<file path="src/rtl/arb_pkg.sv">
// Shared definitions for the unified memory-port arbiter: FSM state encoding,
// owner tags, the fixed fetch access size and parameter defaults.
package arb_pkg;

  typedef enum logic [1:0] {
    IDLE    = 2'd0,
    BUSY_IF = 2'd1,
    BUSY_D  = 2'd2
  } arb_state_e;

  typedef enum logic {
    OWNER_IF = 1'b0,
    OWNER_D  = 1'b1
  } owner_e;

  // Instruction fetches are always full-word reads.
  localparam logic [2:0] FUNCT3_WORD = 3'b010;

  localparam int STARVE_LIMIT_DEF = 8;
  localparam int TIMEOUT_DEF      = 64;

endpackage

</file>
<file path="src/rtl/arb_starve_ctr.sv">
// Saturating counter of consecutive arbitration losses suffered by fetch.
// Clear has priority over increment; at_limit_o flags that fetch must win next.
module arb_starve_ctr
  import arb_pkg::*;
#(
  parameter int LIMIT = STARVE_LIMIT_DEF
) (
  input  logic clk,
  input  logic rst,
  input  logic inc_i,
  input  logic clr_i,
  output logic at_limit_o
);

  logic [7:0] count_q;
  logic [7:0] count_d;

  // Next count: clear wins, increment stops at LIMIT.
  always_comb begin
    count_d = count_q;
    if (clr_i) begin
      count_d = '0;
    end else if (inc_i && (count_q != 8'(LIMIT))) begin
      count_d = count_q + 8'd1;
    end
  end

  // Count register with synchronous reset.
  always_ff @(posedge clk) begin
    if (rst) begin
      count_q <= '0;
    end else begin
      count_q <= count_d;
    end
  end

  assign at_limit_o = (count_q == 8'(LIMIT));

endmodule

</file>
<file path="src/rtl/mem_port_arbiter.sv">
// Arbiter sharing one memory port between instruction fetch and load/store.
// Data has fixed priority; a starvation counter forces a fetch grant after
// STARVE_LIMIT consecutive losses. All memory-side outputs are registered.
// Optional feature: define ARB_TIMEOUT_EN to abort accesses whose mem_ack does
// not arrive within TIMEOUT busy cycles (done + err pulse, read data 0).
module mem_port_arbiter
  import arb_pkg::*;
#(
  parameter int ADDR_W       = 32,
  parameter int DATA_W       = 32,
  parameter int STARVE_LIMIT = STARVE_LIMIT_DEF,
  parameter int TIMEOUT      = TIMEOUT_DEF
) (
  input  logic              clk,
  input  logic              rst,
  input  logic              if_req,
  input  logic [ADDR_W-1:0] if_addr,
  output logic              if_done,
  output logic [DATA_W-1:0] if_rdata,
  input  logic              d_req,
  input  logic              d_we,
  input  logic [ADDR_W-1:0] d_addr,
  input  logic [DATA_W-1:0] d_wdata,
  input  logic [2:0]        d_size,
  output logic              d_done,
  output logic [DATA_W-1:0] d_rdata,
  output logic              err,
  output logic              mem_req,
  output logic              mem_we,
  output logic [ADDR_W-1:0] mem_addr,
  output logic [DATA_W-1:0] mem_wdata,
  output logic [2:0]        mem_size,
  input  logic              mem_ack,
  input  logic [DATA_W-1:0] mem_rdata
);

  // Elaboration-time parameter sanity checks.
  if (STARVE_LIMIT < 1 || STARVE_LIMIT > 255) begin : g_bad_starve_limit
    $error("mem_port_arbiter: STARVE_LIMIT must be in 1..255");
  end
  if (TIMEOUT < 1) begin : g_bad_timeout
    $error("mem_port_arbiter: TIMEOUT must be at least 1");
  end

  arb_state_e state_q, state_d;

  logic              mem_req_q, mem_req_d;
  logic              mem_we_q, mem_we_d;
  logic [ADDR_W-1:0] mem_addr_q, mem_addr_d;
  logic [DATA_W-1:0] mem_wdata_q, mem_wdata_d;
  logic [2:0]        mem_size_q, mem_size_d;
  logic              if_done_q, if_done_d;
  logic              d_done_q, d_done_d;
  logic              err_q, err_d;
  logic [DATA_W-1:0] if_rdata_q, if_rdata_d;
  logic [DATA_W-1:0] d_rdata_q, d_rdata_d;

  logic eff_if_req;
  logic eff_d_req;
  logic grant_if;
  logic grant_d;
  logic complete;
  logic abort;
  logic timeout_hit;
  logic starve_at_limit;
  owner_e busy_owner;

  // A requester whose done pulse is high still shows its old request this
  // cycle; mask it so the finished access is not granted a second time.
  assign eff_if_req = if_req & ~if_done_q;
  assign eff_d_req  = d_req & ~d_done_q;
  assign busy_owner = (state_q == BUSY_IF) ? OWNER_IF : OWNER_D;

  arb_starve_ctr #(
    .LIMIT(STARVE_LIMIT)
  ) u_starve (
    .clk       (clk),
    .rst       (rst),
    .inc_i     ((state_q == IDLE) && eff_if_req && grant_d),
    .clr_i     (grant_if),
    .at_limit_o(starve_at_limit)
  );

`ifdef ARB_TIMEOUT_EN
  localparam int WAIT_W = (TIMEOUT > 1) ? $clog2(TIMEOUT) : 1;

  logic [WAIT_W-1:0] wait_q, wait_d;

  // Busy-cycle counter: restarts on every grant, advances while no ack.
  always_comb begin
    wait_d = wait_q;
    if (grant_if || grant_d) begin
      wait_d = '0;
    end else if ((state_q != IDLE) && !mem_ack) begin
      wait_d = wait_q + WAIT_W'(1);
    end
  end

  // Wait counter register.
  always_ff @(posedge clk) begin
    if (rst) begin
      wait_q <= '0;
    end else begin
      wait_q <= wait_d;
    end
  end

  assign timeout_hit = (state_q != IDLE) && (wait_q == WAIT_W'(TIMEOUT - 1));
`else
  assign timeout_hit = 1'b0;
`endif

  // FSM state register.
  always_ff @(posedge clk) begin
    if (rst) begin
      state_q <= IDLE;
    end else begin
      state_q <= state_d;
    end
  end

  // Next-state logic: arbitration in IDLE, completion or abort in BUSY.
  always_comb begin
    state_d  = state_q;
    grant_if = 1'b0;
    grant_d  = 1'b0;
    complete = 1'b0;
    abort    = 1'b0;
    case (state_q)
      IDLE: begin
        if (eff_if_req && eff_d_req) begin
          if (starve_at_limit) begin
            grant_if = 1'b1;
          end else begin
            grant_d = 1'b1;
          end
        end else if (eff_d_req) begin
          grant_d = 1'b1;
        end else if (eff_if_req) begin
          grant_if = 1'b1;
        end
        if (grant_if) begin
          state_d = BUSY_IF;
        end else if (grant_d) begin
          state_d = BUSY_D;
        end
      end
      BUSY_IF, BUSY_D: begin
        // An ack in the timeout cycle still counts as a normal completion.
        if (mem_ack) begin
          complete = 1'b1;
        end else if (timeout_hit) begin
          abort = 1'b1;
        end
        if (complete || abort) begin
          state_d = IDLE;
        end
      end
      default: state_d = IDLE;
    endcase
  end

  // Output next-values: load the winner on grant, pulse done on completion.
  always_comb begin
    mem_req_d   = mem_req_q;
    mem_we_d    = mem_we_q;
    mem_addr_d  = mem_addr_q;
    mem_wdata_d = mem_wdata_q;
    mem_size_d  = mem_size_q;
    if_done_d   = 1'b0;
    d_done_d    = 1'b0;
    err_d       = 1'b0;
    if_rdata_d  = if_rdata_q;
    d_rdata_d   = d_rdata_q;
    if (grant_d) begin
      mem_req_d   = 1'b1;
      mem_we_d    = d_we;
      mem_addr_d  = d_addr;
      mem_wdata_d = d_wdata;
      mem_size_d  = d_size;
    end else if (grant_if) begin
      mem_req_d   = 1'b1;
      mem_we_d    = 1'b0;
      mem_addr_d  = if_addr;
      mem_wdata_d = '0;
      mem_size_d  = FUNCT3_WORD;
    end
    if (complete || abort) begin
      mem_req_d = 1'b0;
      err_d     = abort;
      if (busy_owner == OWNER_IF) begin
        if_done_d  = 1'b1;
        if_rdata_d = complete ? mem_rdata : '0;
      end else begin
        d_done_d  = 1'b1;
        // Stores return 0 rather than whatever the memory drove.
        d_rdata_d = (complete && !mem_we_q) ? mem_rdata : '0;
      end
    end
  end

  // Output registers; everything clears on reset.
  always_ff @(posedge clk) begin
    if (rst) begin
      mem_req_q   <= 1'b0;
      mem_we_q    <= 1'b0;
      mem_addr_q  <= '0;
      mem_wdata_q <= '0;
      mem_size_q  <= '0;
      if_done_q   <= 1'b0;
      d_done_q    <= 1'b0;
      err_q       <= 1'b0;
      if_rdata_q  <= '0;
      d_rdata_q   <= '0;
    end else begin
      mem_req_q   <= mem_req_d;
      mem_we_q    <= mem_we_d;
      mem_addr_q  <= mem_addr_d;
      mem_wdata_q <= mem_wdata_d;
      mem_size_q  <= mem_size_d;
      if_done_q   <= if_done_d;
      d_done_q    <= d_done_d;
      err_q       <= err_d;
      if_rdata_q  <= if_rdata_d;
      d_rdata_q   <= d_rdata_d;
    end
  end

  assign mem_req   = mem_req_q;
  assign mem_we    = mem_we_q;
  assign mem_addr  = mem_addr_q;
  assign mem_wdata = mem_wdata_q;
  assign mem_size  = mem_size_q;
  assign if_done   = if_done_q;
  assign d_done    = d_done_q;
  assign err       = err_q;
  assign if_rdata  = if_rdata_q;
  assign d_rdata   = d_rdata_q;

endmodule

</file>
<file path="config.mk">
export PLATFORM = asap7
export DESIGN_NAME = mem_port_arbiter
export DESIGN_NICKNAME = d
export VERILOG_FILES = /design/src/rtl/arb_pkg.sv /design/src/rtl/arb_starve_ctr.sv /design/src/rtl/mem_port_arbiter.sv
export SDC_FILE = /design/constraint.sdc
export NUM_CORES = 1
export LEC_CHECK = 0
export BUFFER_PORTS_ARGS = -buffer_cell BUFx3_ASAP7_75t_R
export CAP_MARGIN = 10
export CORE_MARGIN = 1.2
export CORE_UTILIZATION = 45
export CORNER = BC
export DETAILED_ROUTE_END_ITERATION = 12
export PLACE_DENSITY = 0.73
export REMOVE_ABC_BUFFERS = 1
export SYNTH_ARGS = -nofsm -noshare
export SYNTH_HDL_FRONTEND = slang
export SYNTH_HIERARCHICAL = 1
export SYNTH_MINIMUM_KEEP_SIZE = 0
export SYNTH_SLANG_ARGS = --single-unit
</file>
<file path="constraint.sdc">
# times in ps, capacitances in fF
create_clock -name clk -period 780 [get_ports clk]
set_input_delay 156 -clock clk [delete_from_list [all_inputs] [get_ports clk]]
set_output_delay 156 -clock clk [all_outputs]
set_load 0.5 [all_outputs]
</file>
# Word-level counts from Yosys, hierarchy flattened

Cells that the tools add are included.

Multiplexer cells: 34
$lt $le $gt $ge: 0
Equal/unequal tests: 6
Reduce and logical (&&, ||, !) cells: 17
Multiply operators: 0
Bitwise operators: 6
Shifts and indexed selects: 0
Add/sub/neg operators: 1
Div/mod/pow operators: 0

Operators with widths:

| kind                                                   | number |
|---|---|
| two-way mux 32 bit                                     | 6 |
| two-way mux 1 bit                                      | 22 |
| adder 8 x 1 -> 8 bit (second input constant)           | 1 |
| equality test 8 x 4 -> 1 bit (second input constant)   | 1 |
| inequality test 8 x 4 -> 1 bit (second input constant) | 1 |
| OR reduction 2 bit                                     | 4 |
| two-way mux 2 bit                                      | 3 |
| two-way mux 3 bit                                      | 2 |
| AND reduction 2 bit                                    | 3 |
| logical AND 1 bit                                      | 5 |
| inverter 1 bit                                         | 4 |
| case mux 2 bit (2 select lines)                        | 1 |
| inequality test 3 x 1 -> 1 bit (second input constant) | 1 |
| bitwise AND 1 bit                                      | 2 |
| equality test 2 x 1 -> 1 bit (second input constant)   | 1 |
| equality test 2 bit (second input constant)            | 1 |
| logical NOT 2 bit                                      | 1 |
| logical OR 1 bit                                       | 2 |
| inequality test 2 bit (second input constant)          | 1 |
| nonzero test 2 bit                                     | 1 |
| logical NOT 1 bit                                      | 1 |

Memory bits (read-only): 0
Output and inout bits: 136
Memories: 0
Bits of input ports: 137
Bits in latches: 0
Bits in registers: 146
Bits in writable memories: 0
Logic and storage cells: 76

# Logic depth before layout (Yosys ltp)

Gate-level depths: netlist of the first run.

Word-level depth: 9
Depth in mapped cells: 10

# By module

Netlist of the first run, hierarchy kept.

Modules (own cells, without submodules):

| module           | instances | seq. area each (µm²) | cells an instance | area an instance (µm²) |
|---|---|---|---|---|
| mem_port_arbiter | 1         | 39.949               | 587               | 79.257 |
| arb_starve_ctr   | 1         | 2.333                | 39                | 5.409 |

# Worst setup path before layout of the first run

No wires, ideal clock.

Path type: input port to flip-flop
From: input port d_req
To: register u_starve.count_q[5]
Stages on the path: 9
Buffers on the path: 2
Path slack: 419.4 ps
Data required time: 765.0 ps
Data arrival time: 345.7 ps
Path through: AND4x1 -> BUFx6f -> AND2x4 -> BUFx6f -> AND3x1 -> INVx1 -> OR5x1 -> XOR2x2 -> AND2x4

Longest elaborated chain between the ends: 7
Elaborated cells between the ends (all ways): 13

Ends and longest elaborated chain:

| what                                                   | line                                             | text |
|---|---|---|
| start: declaration                                     | mem_port_arbiter.sv:20                           | `input logic d_req,` |
| bitwise AND 1 bit (*)                                  | mem_port_arbiter.sv:71                           | `assign eff_d_req = d_req & ~d_done_q;` |
| two-way mux 1 bit or logical AND 1 bit (tied branches) | mem_port_arbiter.sv:137, mem_port_arbiter.sv:131 |  |
| two-way mux 1 bit                                      | mem_port_arbiter.sv:131                          | `if (eff_if_req && eff_d_req) begin` |
| two-way mux 1 bit (2 in series)                        | mem_port_arbiter.sv:129                          | `case (state_q)` |
| logical AND 1 bit                                      | mem_port_arbiter.sv:79                           | `.inc_i ((state_q == IDLE) && eff_if_req && grant_d),` |
| logical AND 1 bit                                      | arb_starve_ctr.sv:23                             | `end else if (inc_i && (count_q != 8'(LIMIT))) begin` |
| end signal: assignment                                 | arb_starve_ctr.sv:33                             | `count_q <= count_d;` |
| end: declaration                                       | arb_starve_ctr.sv:15                             | `logic [7:0] count_q;` |

Mark *: on every way between the ends. The rest lies on a longest branch, timed or not. The select of a mux whose other input is x is not followed.
A chain may end at the register's enable or synchronous reset.

==> results of run 1 <==
-- power groups by stage --
stage / Sequential [W] / Clock [W] / Combinational [W]
after global routing: 0.000318 / 0.000340 / 0.000126
after floorplan: 0.000324 / 0 / 0.0000616
after detailed placement: 0.000325 / 0 / 0.000120
after global placement: 0.000325 / 0 / 0.000119
after CTS: 0.000317 / 0.000332 / 0.000120
final: 0.000317 / 0.000330 / 0.000120
-- cells in the mapped netlist, types with 2 or more instances --
| library cell | n | area (um^2) |
|---|---|---|
| DFFHQNx1 | 145 | 42.3 |
| INVx1 | 142 | 6.21 |
| AO32x1 | 67 | 7.81 |
| BUFx2 | 43 | 3.13 |
| AND2x2 | 38 | 3.32 |
| OA211x2 | 35 | 4.08 |
| AOI21x1 | 33 | 3.85 |
| AO22x1 | 32 | 4.20 |
| OR4x1 | 30 | 3.06 |
| AND3x1 | 11 | 0.962 |
| BUFx6f | 8 | 1.17 |
| NAND2x1 | 5 | 0.437 |
| OAI21x1 | 5 | 0.583 |
| NOR2x1 | 4 | 0.350 |
| OR3x1 | 4 | 0.350 |
| OR4x2 | 4 | 0.467 |
| AND2x4 | 2 | 0.292 |
| AND4x1 | 2 | 0.204 |
| AO21x1 | 2 | 0.175 |
| BUFx3 | 2 | 0.175 |
| OR2x2 | 2 | 0.175 |
-- cells by family after synthesis --
group	Yosys count	synth area share [%]
buf+inv	195	12.6
compound gates	177	25.0
flops	145	49.9
simple gates	106	12.0
xor+xnor	2	0.379
other cells	1	0.0517
-- path summary, 6_finish.rpt --
check / start / to / slack, ps
setup / recovery: rst / if_rdata[6] / 373
hold / removal: mem_req / mem_req / 41
setup reg to reg: u_starve/count_q[0] / u_starve/count_q[5] / 417
hold reg to reg: mem_req / mem_req / 41
-- layer usage --
metal,vias up,global-route usage [%]
M7,-,0
M3,587,16.7
M4,150,7.22
M2,3581,21.9
M5,0,5.22
M1,2641,-
M6,0,0
-- per-stage QoR --
stage          utilization, %  cells  power (W)  hold WS [ps]
2_1_floorplan               -    573   0.000386          39.0
3_3_place_gp             57.9    944   0.000444          40.8
3_5_place_dp             57.9    944   0.000445          40.3
4_1_cts                  61.5    976   0.000769          41.1
5_1_grt                  61.5    976   0.000783          42.3
6_report                 61.5    976   0.000767          40.6
-- worst max-delay path, delay by kind of cell --
family,cells,cell delay [ps]
AO/OA/AOI/OAI,1,36
buffers and inverters,2,149
AND/OR/NAND/NOR,1,85
-- registers in the layout, summed over array words and instances (netlist names) --
name / count
state_q: 2
u_starve/count_q: 8
mem_wdata: 32
mem_req: 1
mem_size: 3
mem_addr: 32
if_rdata: 32
d_rdata: 32
d_done: 1
mem_we: 1
if_done: 1
-- area by class of cell --
| cell class | count | area, um^2 |
|---|---|---|
| clock buffers | 23 | 5.15 |
| clock inverters | 9 | 1.53 |
| fillers | 914 | 70.9 |
| inverters | 142 | 6.21 |
| multi-input cells | 285 | 31.7 |
| flip-flops and latches | 145 | 42.3 |
| well taps | 100 | 2.92 |
| tie cells | 1 | 0.0437 |
| repair buffers | 271 | 23.7 |
==> results.tsv, run 1 <==
stage	metric	value	unit
min_path	hold_depth	1	
clock_network	cts_sinks	145	
power	p_sw	0.000194	W
power	irDropWorstVdd	2.19	mV
sta	max_freq	2460	MHz
floorplan	rows	50	
floorplan	die_w	16.1	um
sta	setup_slack	373	ps
layout	drive_gt1_share	44.2	%
power	p_clk_share	43.0	%
clock_network	cts_made_buffers	17	
placed_design	port-buffer-count	271	
placed_design	dp_hpwl	1670	um
floorplan	fp.dieH	16.1	um
logic_synthesis	avgSynthCellArea	0.135	um^2
power	powerDensity	6750	nW/um^2
detailed_routing	drt-vias-per-instance	7.13	
layout	mostFrequentLayoutCell	BUFx3	
detailed_routing	drtPass1Iterations	4	
sta	setup_viol	0	
setup_path	ff2ff_path_depth	9	
clock_network	postCtsSetupBuffers	0	
sta	hold_viol_final	0	
logic_synthesis	synth_cells	626	
detailed_routing	ant_nets	0	
clock_network	ctsHoldBuffers	0	
logic_synthesis	yosys_warnings	33	
detailed_routing	m2_length	802	um
sta	finalCritPeriodShare	52.1	%
global_routing	track_usage	10.2	%
setup_path	cp.arrival	455	ps
clock_network	h-tree-depth	4	
clock_network	cts_resized	0	
logic_synthesis	synth_ff_type	DFFHQNx1	
placed_design	routabilityCongestion	0.556	
detailed_routing	top_layer	M5	
floorplan	core_area	184	um^2
layout	final_net_count	1000	
run	maxCapViolations	0	
detailed_routing	wl_m4	370	um
layout	most-common-layout-cells	BUFx3 (271), DFFHQNx1 (145), INVx1 (142)	
min_path	hp-class	reg -> reg	
global_routing	grt_pass1_wl	3420	um
layout	fin_area	113	um^2
setup_path	cp.required	828	ps
setup_path	max_stage_delay	105	ps
global_routing	grt_start_max_net_pins	70	
global_routing	grt.overflow.total	0	
setup_path	worstPathMaxFanout	40	
sta	tns	0	ps
detailed_routing	routed-via-count	6959	
detailed_routing	m3WireLength	900	um
logic_synthesis	yosys_register_bits	145	
logic_synthesis	synth_seq_area_share	49.9	%
sta	worstMarginPinSlew	222	ps
sta	rsz0062_at_grt	false	
placed_design	preCtsSetupSlack	315	ps
layout	antenna_cells	0	
setup_path	critical_path_class	in -> reg	
placed_design	dpl_cell_area	107	um^2
clock_network	clkTransAtPathRegs	13	ps
detailed_routing	drtIter0Drc	138	
clock_network	clock_latency	61	ps
clock_network	root_buffer	BUFx4	
logic_synthesis	synthArstFlopShare	0	%
setup_path	crit_slowest_cell	INVx1	
setup_path	cp_cell_sequence	BUFx3 -> INVx1 -> AND3x1 -> AO22x1	
logic_synthesis	synth_area	84.7	um^2
setup_path	start_kind	input pin	
clock_network	clockBufferDepth	2	
status	status	finished, final reports clean	
clock_network	cts_tree	built	
sta	relSlewSlack	30.5	%
sta	min_period	407	ps
power	switching_share	25.3	%
power	p_leak	72.6	nW
power	combPwrFrac	15.7	%
logic_synthesis	ys_types	31	
detailed_routing	drt-total-wl	2240	um
power	seqPwrFrac	41.3	%
detailed_routing	wl_per_cell	2.30	um
detailed_routing	drc_errors	0	
floorplan	pin_count	273	
floorplan	die_area	260	um^2
sta	slew_viol_final	0	
sta	worst_clock_skew	3.51	ps
power	intPower	0.000573	W
global_routing	grt_pass1_vias	6552	
floorplan	start_util	45.9	%
layout	syn_to_final_growth	34.0	%
setup_path	crit_path_end_kind	flop	
Power figures use the tool's default switching activity.
==> run 2, diff against run 1 <==
PLACE_DENSITY = 0.76   (was 0.73)
clock period = 325 ps   (was 780 ps; I/O delays follow)
==> run 2 against run 1 <==
Effect of this change: worst hold slack worse by 25 ps; sequential share of layout area down 0.64 points; die area stayed put; critical path type is now reg -> reg.
==> results.tsv, run 2 (same netlist as run 1, synthesis figures left out) <==
stage	metric	value	unit
clock_network	cts_sinks	145	
detailed_routing	ant_nets	0	
min_path	hp-class	in -> reg	
clock_network	cts_resized	0	
layout	antenna_cells	0	
clock_network	clkTransAtPathRegs	14	ps
min_path	hp-start	mem_rdata[30]	
setup_path	start_kind	flop	
setup_path	ff2ff_path_depth	9	
status	status	finished, final reports clean	
floorplan	start_util	45.9	%
detailed_routing	routed-via-count	6865	
detailed_routing	wl_per_cell	2.19	um
detailed_routing	drtIter0Drc	170	
global_routing	grt_start_max_net_pins	40	
clock_network	cts_tree	built	
clock_network	h-tree-depth	4	
layout	syn_to_final_growth	36.4	%
setup_path	crit_path_end_kind	flop	
sta	max_freq	3820	MHz
clock_network	clockBufferDepth	2	
floorplan	die_w	16.1	um
power	p_leak	73.7	nW
global_routing	track_usage	10.0	%
layout	stdcell_count	990	
layout	multiInputGateArea	31.7	um^2
power	irDropWorstVdd	4.85	mV
layout	seqCellArea	42.3	um^2
sta	whs	15.2	ps
setup_path	crit_path_start	u_starve/count_q[0]	
floorplan	rows	50	
layout	fillers	951	
clock_network	clock_latency	62	ps
layout	drive_gt1_share	45.1	%
detailed_routing	drt-vias-per-instance	6.93	
sta	tns	0	ps
floorplan	die_area	260	um^2
sta	finalCritPeriodShare	80.6	%
min_path	hold_depth	2	
floorplan	pin_count	273	
setup_path	crit-reg2reg-launch	u_starve/count_q[0]	
sta	setup_viol	0	
setup_path	worstPathMaxFanout	7	
detailed_routing	drc_errors	0	
layout	most-common-layout-cells	BUFx3 (283), DFFHQNx1 (145), INVx1 (142)	
global_routing	grt_pass1_vias	6483	
setup_path	critical_path_class	reg -> reg	
global_routing	grt_pass1_wl	3360	um
placed_design	dp_hpwl	1610	um
sta	rsz0062_at_grt	false	
detailed_routing	drt-total-wl	2170	um
floorplan	fp.dieH	16.1	um
layout	mostFrequentLayoutCell	BUFx3	
sta	worstMarginPinSlew	144	ps
clock_network	postCtsSetupBuffers	0	
clock_network	cts_made_buffers	17	
power	powerDensity	15700	nW/um^2
floorplan	core_area	184	um^2
clock_network	root_buffer	BUFx4	
sta	worst_clock_skew	4.19	ps
power	total_power	0.00182	W
setup_path	cp.arrival	315	ps
clock_network	ctsHoldBuffers	0	
sta	hold_viol_final	0	
placed_design	dpl_cell_area	108	um^2
placed_design	routabilityCongestion	0.540	
run	maxCapViolations	0	
placed_design	port-buffer-count	271	
sta	relSlewSlack	55.1	%
detailed_routing	drtPass1Iterations	4	
sta	min_period	262	ps
global_routing	grt.overflow.total	0	
placed_design	dp.cells	958	
sta	slew_viol_final	0	
layout	final_net_count	1014	
layout	fin_area	115	um^2
setup_path	cp.required	378	ps
-- run 2: changes by cell type in the layout (fill, tap and decap cells not counted), sizes merged --
cell / change
BUF: +11
CKINVDC: +4
INV: -1
-- run 2: critical path: stages, from the launching register on --
cell	delay, ps
DFFHQNx1	52
AND4x1	19
AND5x1	24
NAND3x1	18
AND2x4	17
AND3x1	22
INVx1	15
OR5x1	42
XOR2x2	29
AND2x4	13
-- run 2: path summary, 6_finish.rpt --
| kind | slack (ps) | endpoint |
|---|---|---|
| hold reg to reg | 41 | mem_req |
| hold / removal | 15 | if_rdata[30] |
| setup reg to reg | 63 | u_starve/count_q[5] |
| setup / recovery | 63 | u_starve/count_q[5] |
-- run 2: layer usage --
metal,global-route usage [%],wire [um],share of wire [%],up-vias
M1,-,-,-,2669
M2,21.8,775,36,3506
M3,15.3,835,38,542
M4,8.24,399,18,148
M5,5.04,160,7.4,0
M6,0,0,0,0
M7,0,0,0,-
-- run 2: final cells by class --
type / instances / share of cell area (%)
Tie cell: 1 / 0.0379
Inverter: 142 / 5.38
Sequential cell: 145 / 36.6
Timing Repair Buffer: 285 / 21.8
Multi-Input combinational cell: 285 / 27.4
Clock buffer: 20 / 3.88
Tap cell: 100 / 2.53
Clock inverter: 12 / 2.39
-- run 2: metrics by stage --
step                      util, %  worst slack (ps)
final                        62.6              63.2
after global routing         62.6              57.5
after CTS                    62.6              65.7
after detailed placement     58.7              63.1
after global placement       58.6              64.8
after floorplan                 -             -5.28
-- run 2: power by group --
group	switching, W	leakage [nW]	total, W	internal, W
combinational	0.000125	44.4	0.000295	0.000170
clock	0.000336	5.65	0.000767	0.000431
sequential	0.0000228	23.7	0.000755	0.000732
total	0.000484	73.7	0.00182	0.00133
==> run 3, diff against run 2 <==
PLACE_DENSITY = 0.73   (was 0.76)
clock period = 255 ps   (was 325 ps; I/O delays follow)
==> run 3 against run 2 <==
Effect of this change: combinational power grew 33%; critical path depth is the same; utilization is 0.98 points higher; clock skew rose by 0.21 ps; sequential cell count stayed put; register-to-register slack got worse by 55 ps.
==> results.tsv, run 3 (same netlist as run 1, synthesis figures left out) <==
stage	metric	value	unit
status	status	finished, final reports clean	
global_routing	track_usage	10.5	%
setup_path	critical-path-top-delay-family	simple AND/OR/NAND/NOR gates	
detailed_routing	drtPass1Iterations	4	
global_routing	grt_start_max_net_pins	39	
layout	fin_area	117	um^2
placed_design	port-buffer-count	271	
floorplan	start_util	45.9	%
setup_path	reg2reg_to	u_starve/count_q[5]	
layout	utilization	63.6	%
clock_network	clock_latency	62	ps
layout	antenna_cells	0	
global_routing	grt.overflow.total	0	
detailed_routing	ant_nets	0	
placed_design	dpl_cell_area	109	um^2
setup_path	crit-reg2reg-launch	u_starve/count_q[3]	
setup_path	endpoint	u_starve/count_q[5]	
global_routing	grt_pass1_wl	3510	um
setup_path	path_buf_inv	2	
layout	drive_gt1_share	46.8	%
sta	max_freq	4060	MHz
detailed_routing	wl_per_cell	2.25	um
detailed_routing	drt-total-wl	2290	um
setup_path	ff2ff_path_depth	9	
layout	final_net_count	1043	
setup_path	crit_path_end_kind	flop	
global_routing	grt_pass1_vias	6766	
setup_path	cp.arrival	300	ps
floorplan	die_w	16.1	um
setup_path	worst-path-stages	9	
layout	syn_to_final_growth	38.5	%
sta	rsz0062_at_grt	false	
run	maxCapViolations	0	
clock_network	cts_tree	built	
detailed_routing	routed-via-count	6978	
power	p_leak	75.5	nW
clock_network	cts_resized	0	
setup_path	cp_cell_sequence	INVx1 -> AND5x1 -> NAND3x1 -> AND2x4 -> AND3x1 -> INVx1 -> OR5x1 -> XOR2x2 -> AND2x4	
setup_path	start_kind	flop	
clock_network	root_buffer	BUFx4	
layout	most-common-layout-cells	BUFx3 (290), DFFHQNx1 (145), INVx1 (142)	
power	irDropWorstVdd	6.51	mV
floorplan	fp.dieH	16.1	um
sta	worst_clock_skew	4.39	ps
floorplan	core_area	184	um^2
clock_network	clockBufferDepth	2	
clock_network	h-tree-depth	4	
sta	hold_viol_final	0	
setup_path	crit_slowest_cell	DFFHQNx1	
layout	fillers	933	
sta	setup_viol	0	
clock_network	cts_sinks	145	
floorplan	die_area	260	um^2
detailed_routing	drc_errors	0	
setup_path	critical_path_class	reg -> reg	
sta	relSlewSlack	65.3	%
placed_design	routabilityCongestion	0.556	
sta	slew_viol_final	0	
detailed_routing	drt-vias-per-instance	6.85	
placed_design	dp_hpwl	1710	um
setup_path	max_stage_delay	44	ps
power	powerDensity	19400	nW/um^2
layout	seqCellArea	42.3	um^2
sta	min_period	246	ps
sta	finalCritPeriodShare	96.7	%
clock_network	clkTransAtPathRegs	13	ps
floorplan	rows	50	
floorplan	pin_count	273	
sta	tns	0	ps
clock_network	cts_made_buffers	17	
setup_path	worstPathMaxFanout	4	
setup_path	r2r_slack	9	ps
setup_path	crit_path_start	u_starve/count_q[3]	
sta	worstMarginPinSlew	111	ps
detailed_routing	drtIter0Drc	244	
min_path	hp-class	in -> reg	
layout	mostFrequentLayoutCell	BUFx3	
setup_path	cp.required	308	ps
layout	multiInputGateArea	31.7	um^2
[run 3: worst min-delay path by stage]
| stage | start | to | cells past startpoint |
|---|---|---|---|
| finish | mem_rdata[19] | if_rdata[19] | 2 |
| CTS | mem_rdata[15] | if_rdata[15] | 2 |
| global placement | mem_req | mem_req | 1 |
| floorplan | mem_req | mem_req | 1 |
| detailed placement | mem_req | mem_req | 1 |
| global route | mem_rdata[17] | if_rdata[17] | 2 |
[run 3: cell type report]
cell class	count	area share (%)
tap	100	2.49
tie	1	0.0373
sequential	145	36.1
clock inverter	13	2.23
timing repair buffer	314	23.5
multi-input combinational	285	27.0
clock buffer	19	3.44
inverter	142	5.30
[run 3: layer usage]
metal,global-route usage [%],wire length [um]
M3,17.6,964
M5,5.29,172
M2,21.0,742
M6,0,0
M4,8.30,410
M7,0,0
[run 3: through the flow]
step           hold slack [ps]  setup slack [ps]  total power, W  instances
6_report                  3.06              8.51         0.00228       1019
5_1_grt                 0.0142              1.48         0.00233       1019
4_1_cts                 0.0713              6.26         0.00228        998
3_5_place_dp              40.5              2.09         0.00137        966
3_3_place_gp              40.9              6.10         0.00137        965
2_1_floorplan             39.0             -75.3         0.00118        573
[run 3: worst register-to-register path, stage by stage (launching register included)]
cell and delay [ps]:
DFFHQNx1 44, INVx1 12, AND5x1 24, NAND3x1 20
AND2x4 18, AND3x1 22, INVx1 15, OR5x1 43
XOR2x2 29, AND2x4 13
[run 3: timing repair]
item | in CTS | in global routing
hold endpoints to repair | 0 | 24
setup endpoints to repair | 0 | 2
hold buffers | 0 | 20
setup buffers | 0 | 1
[run 3: power by group]
group	internal [W]	switching, W	total [W]
registers	0.000934	0.0000280	0.000962
logic	0.000226	0.000166	0.000393
clock network	0.000498	0.000425	0.000922
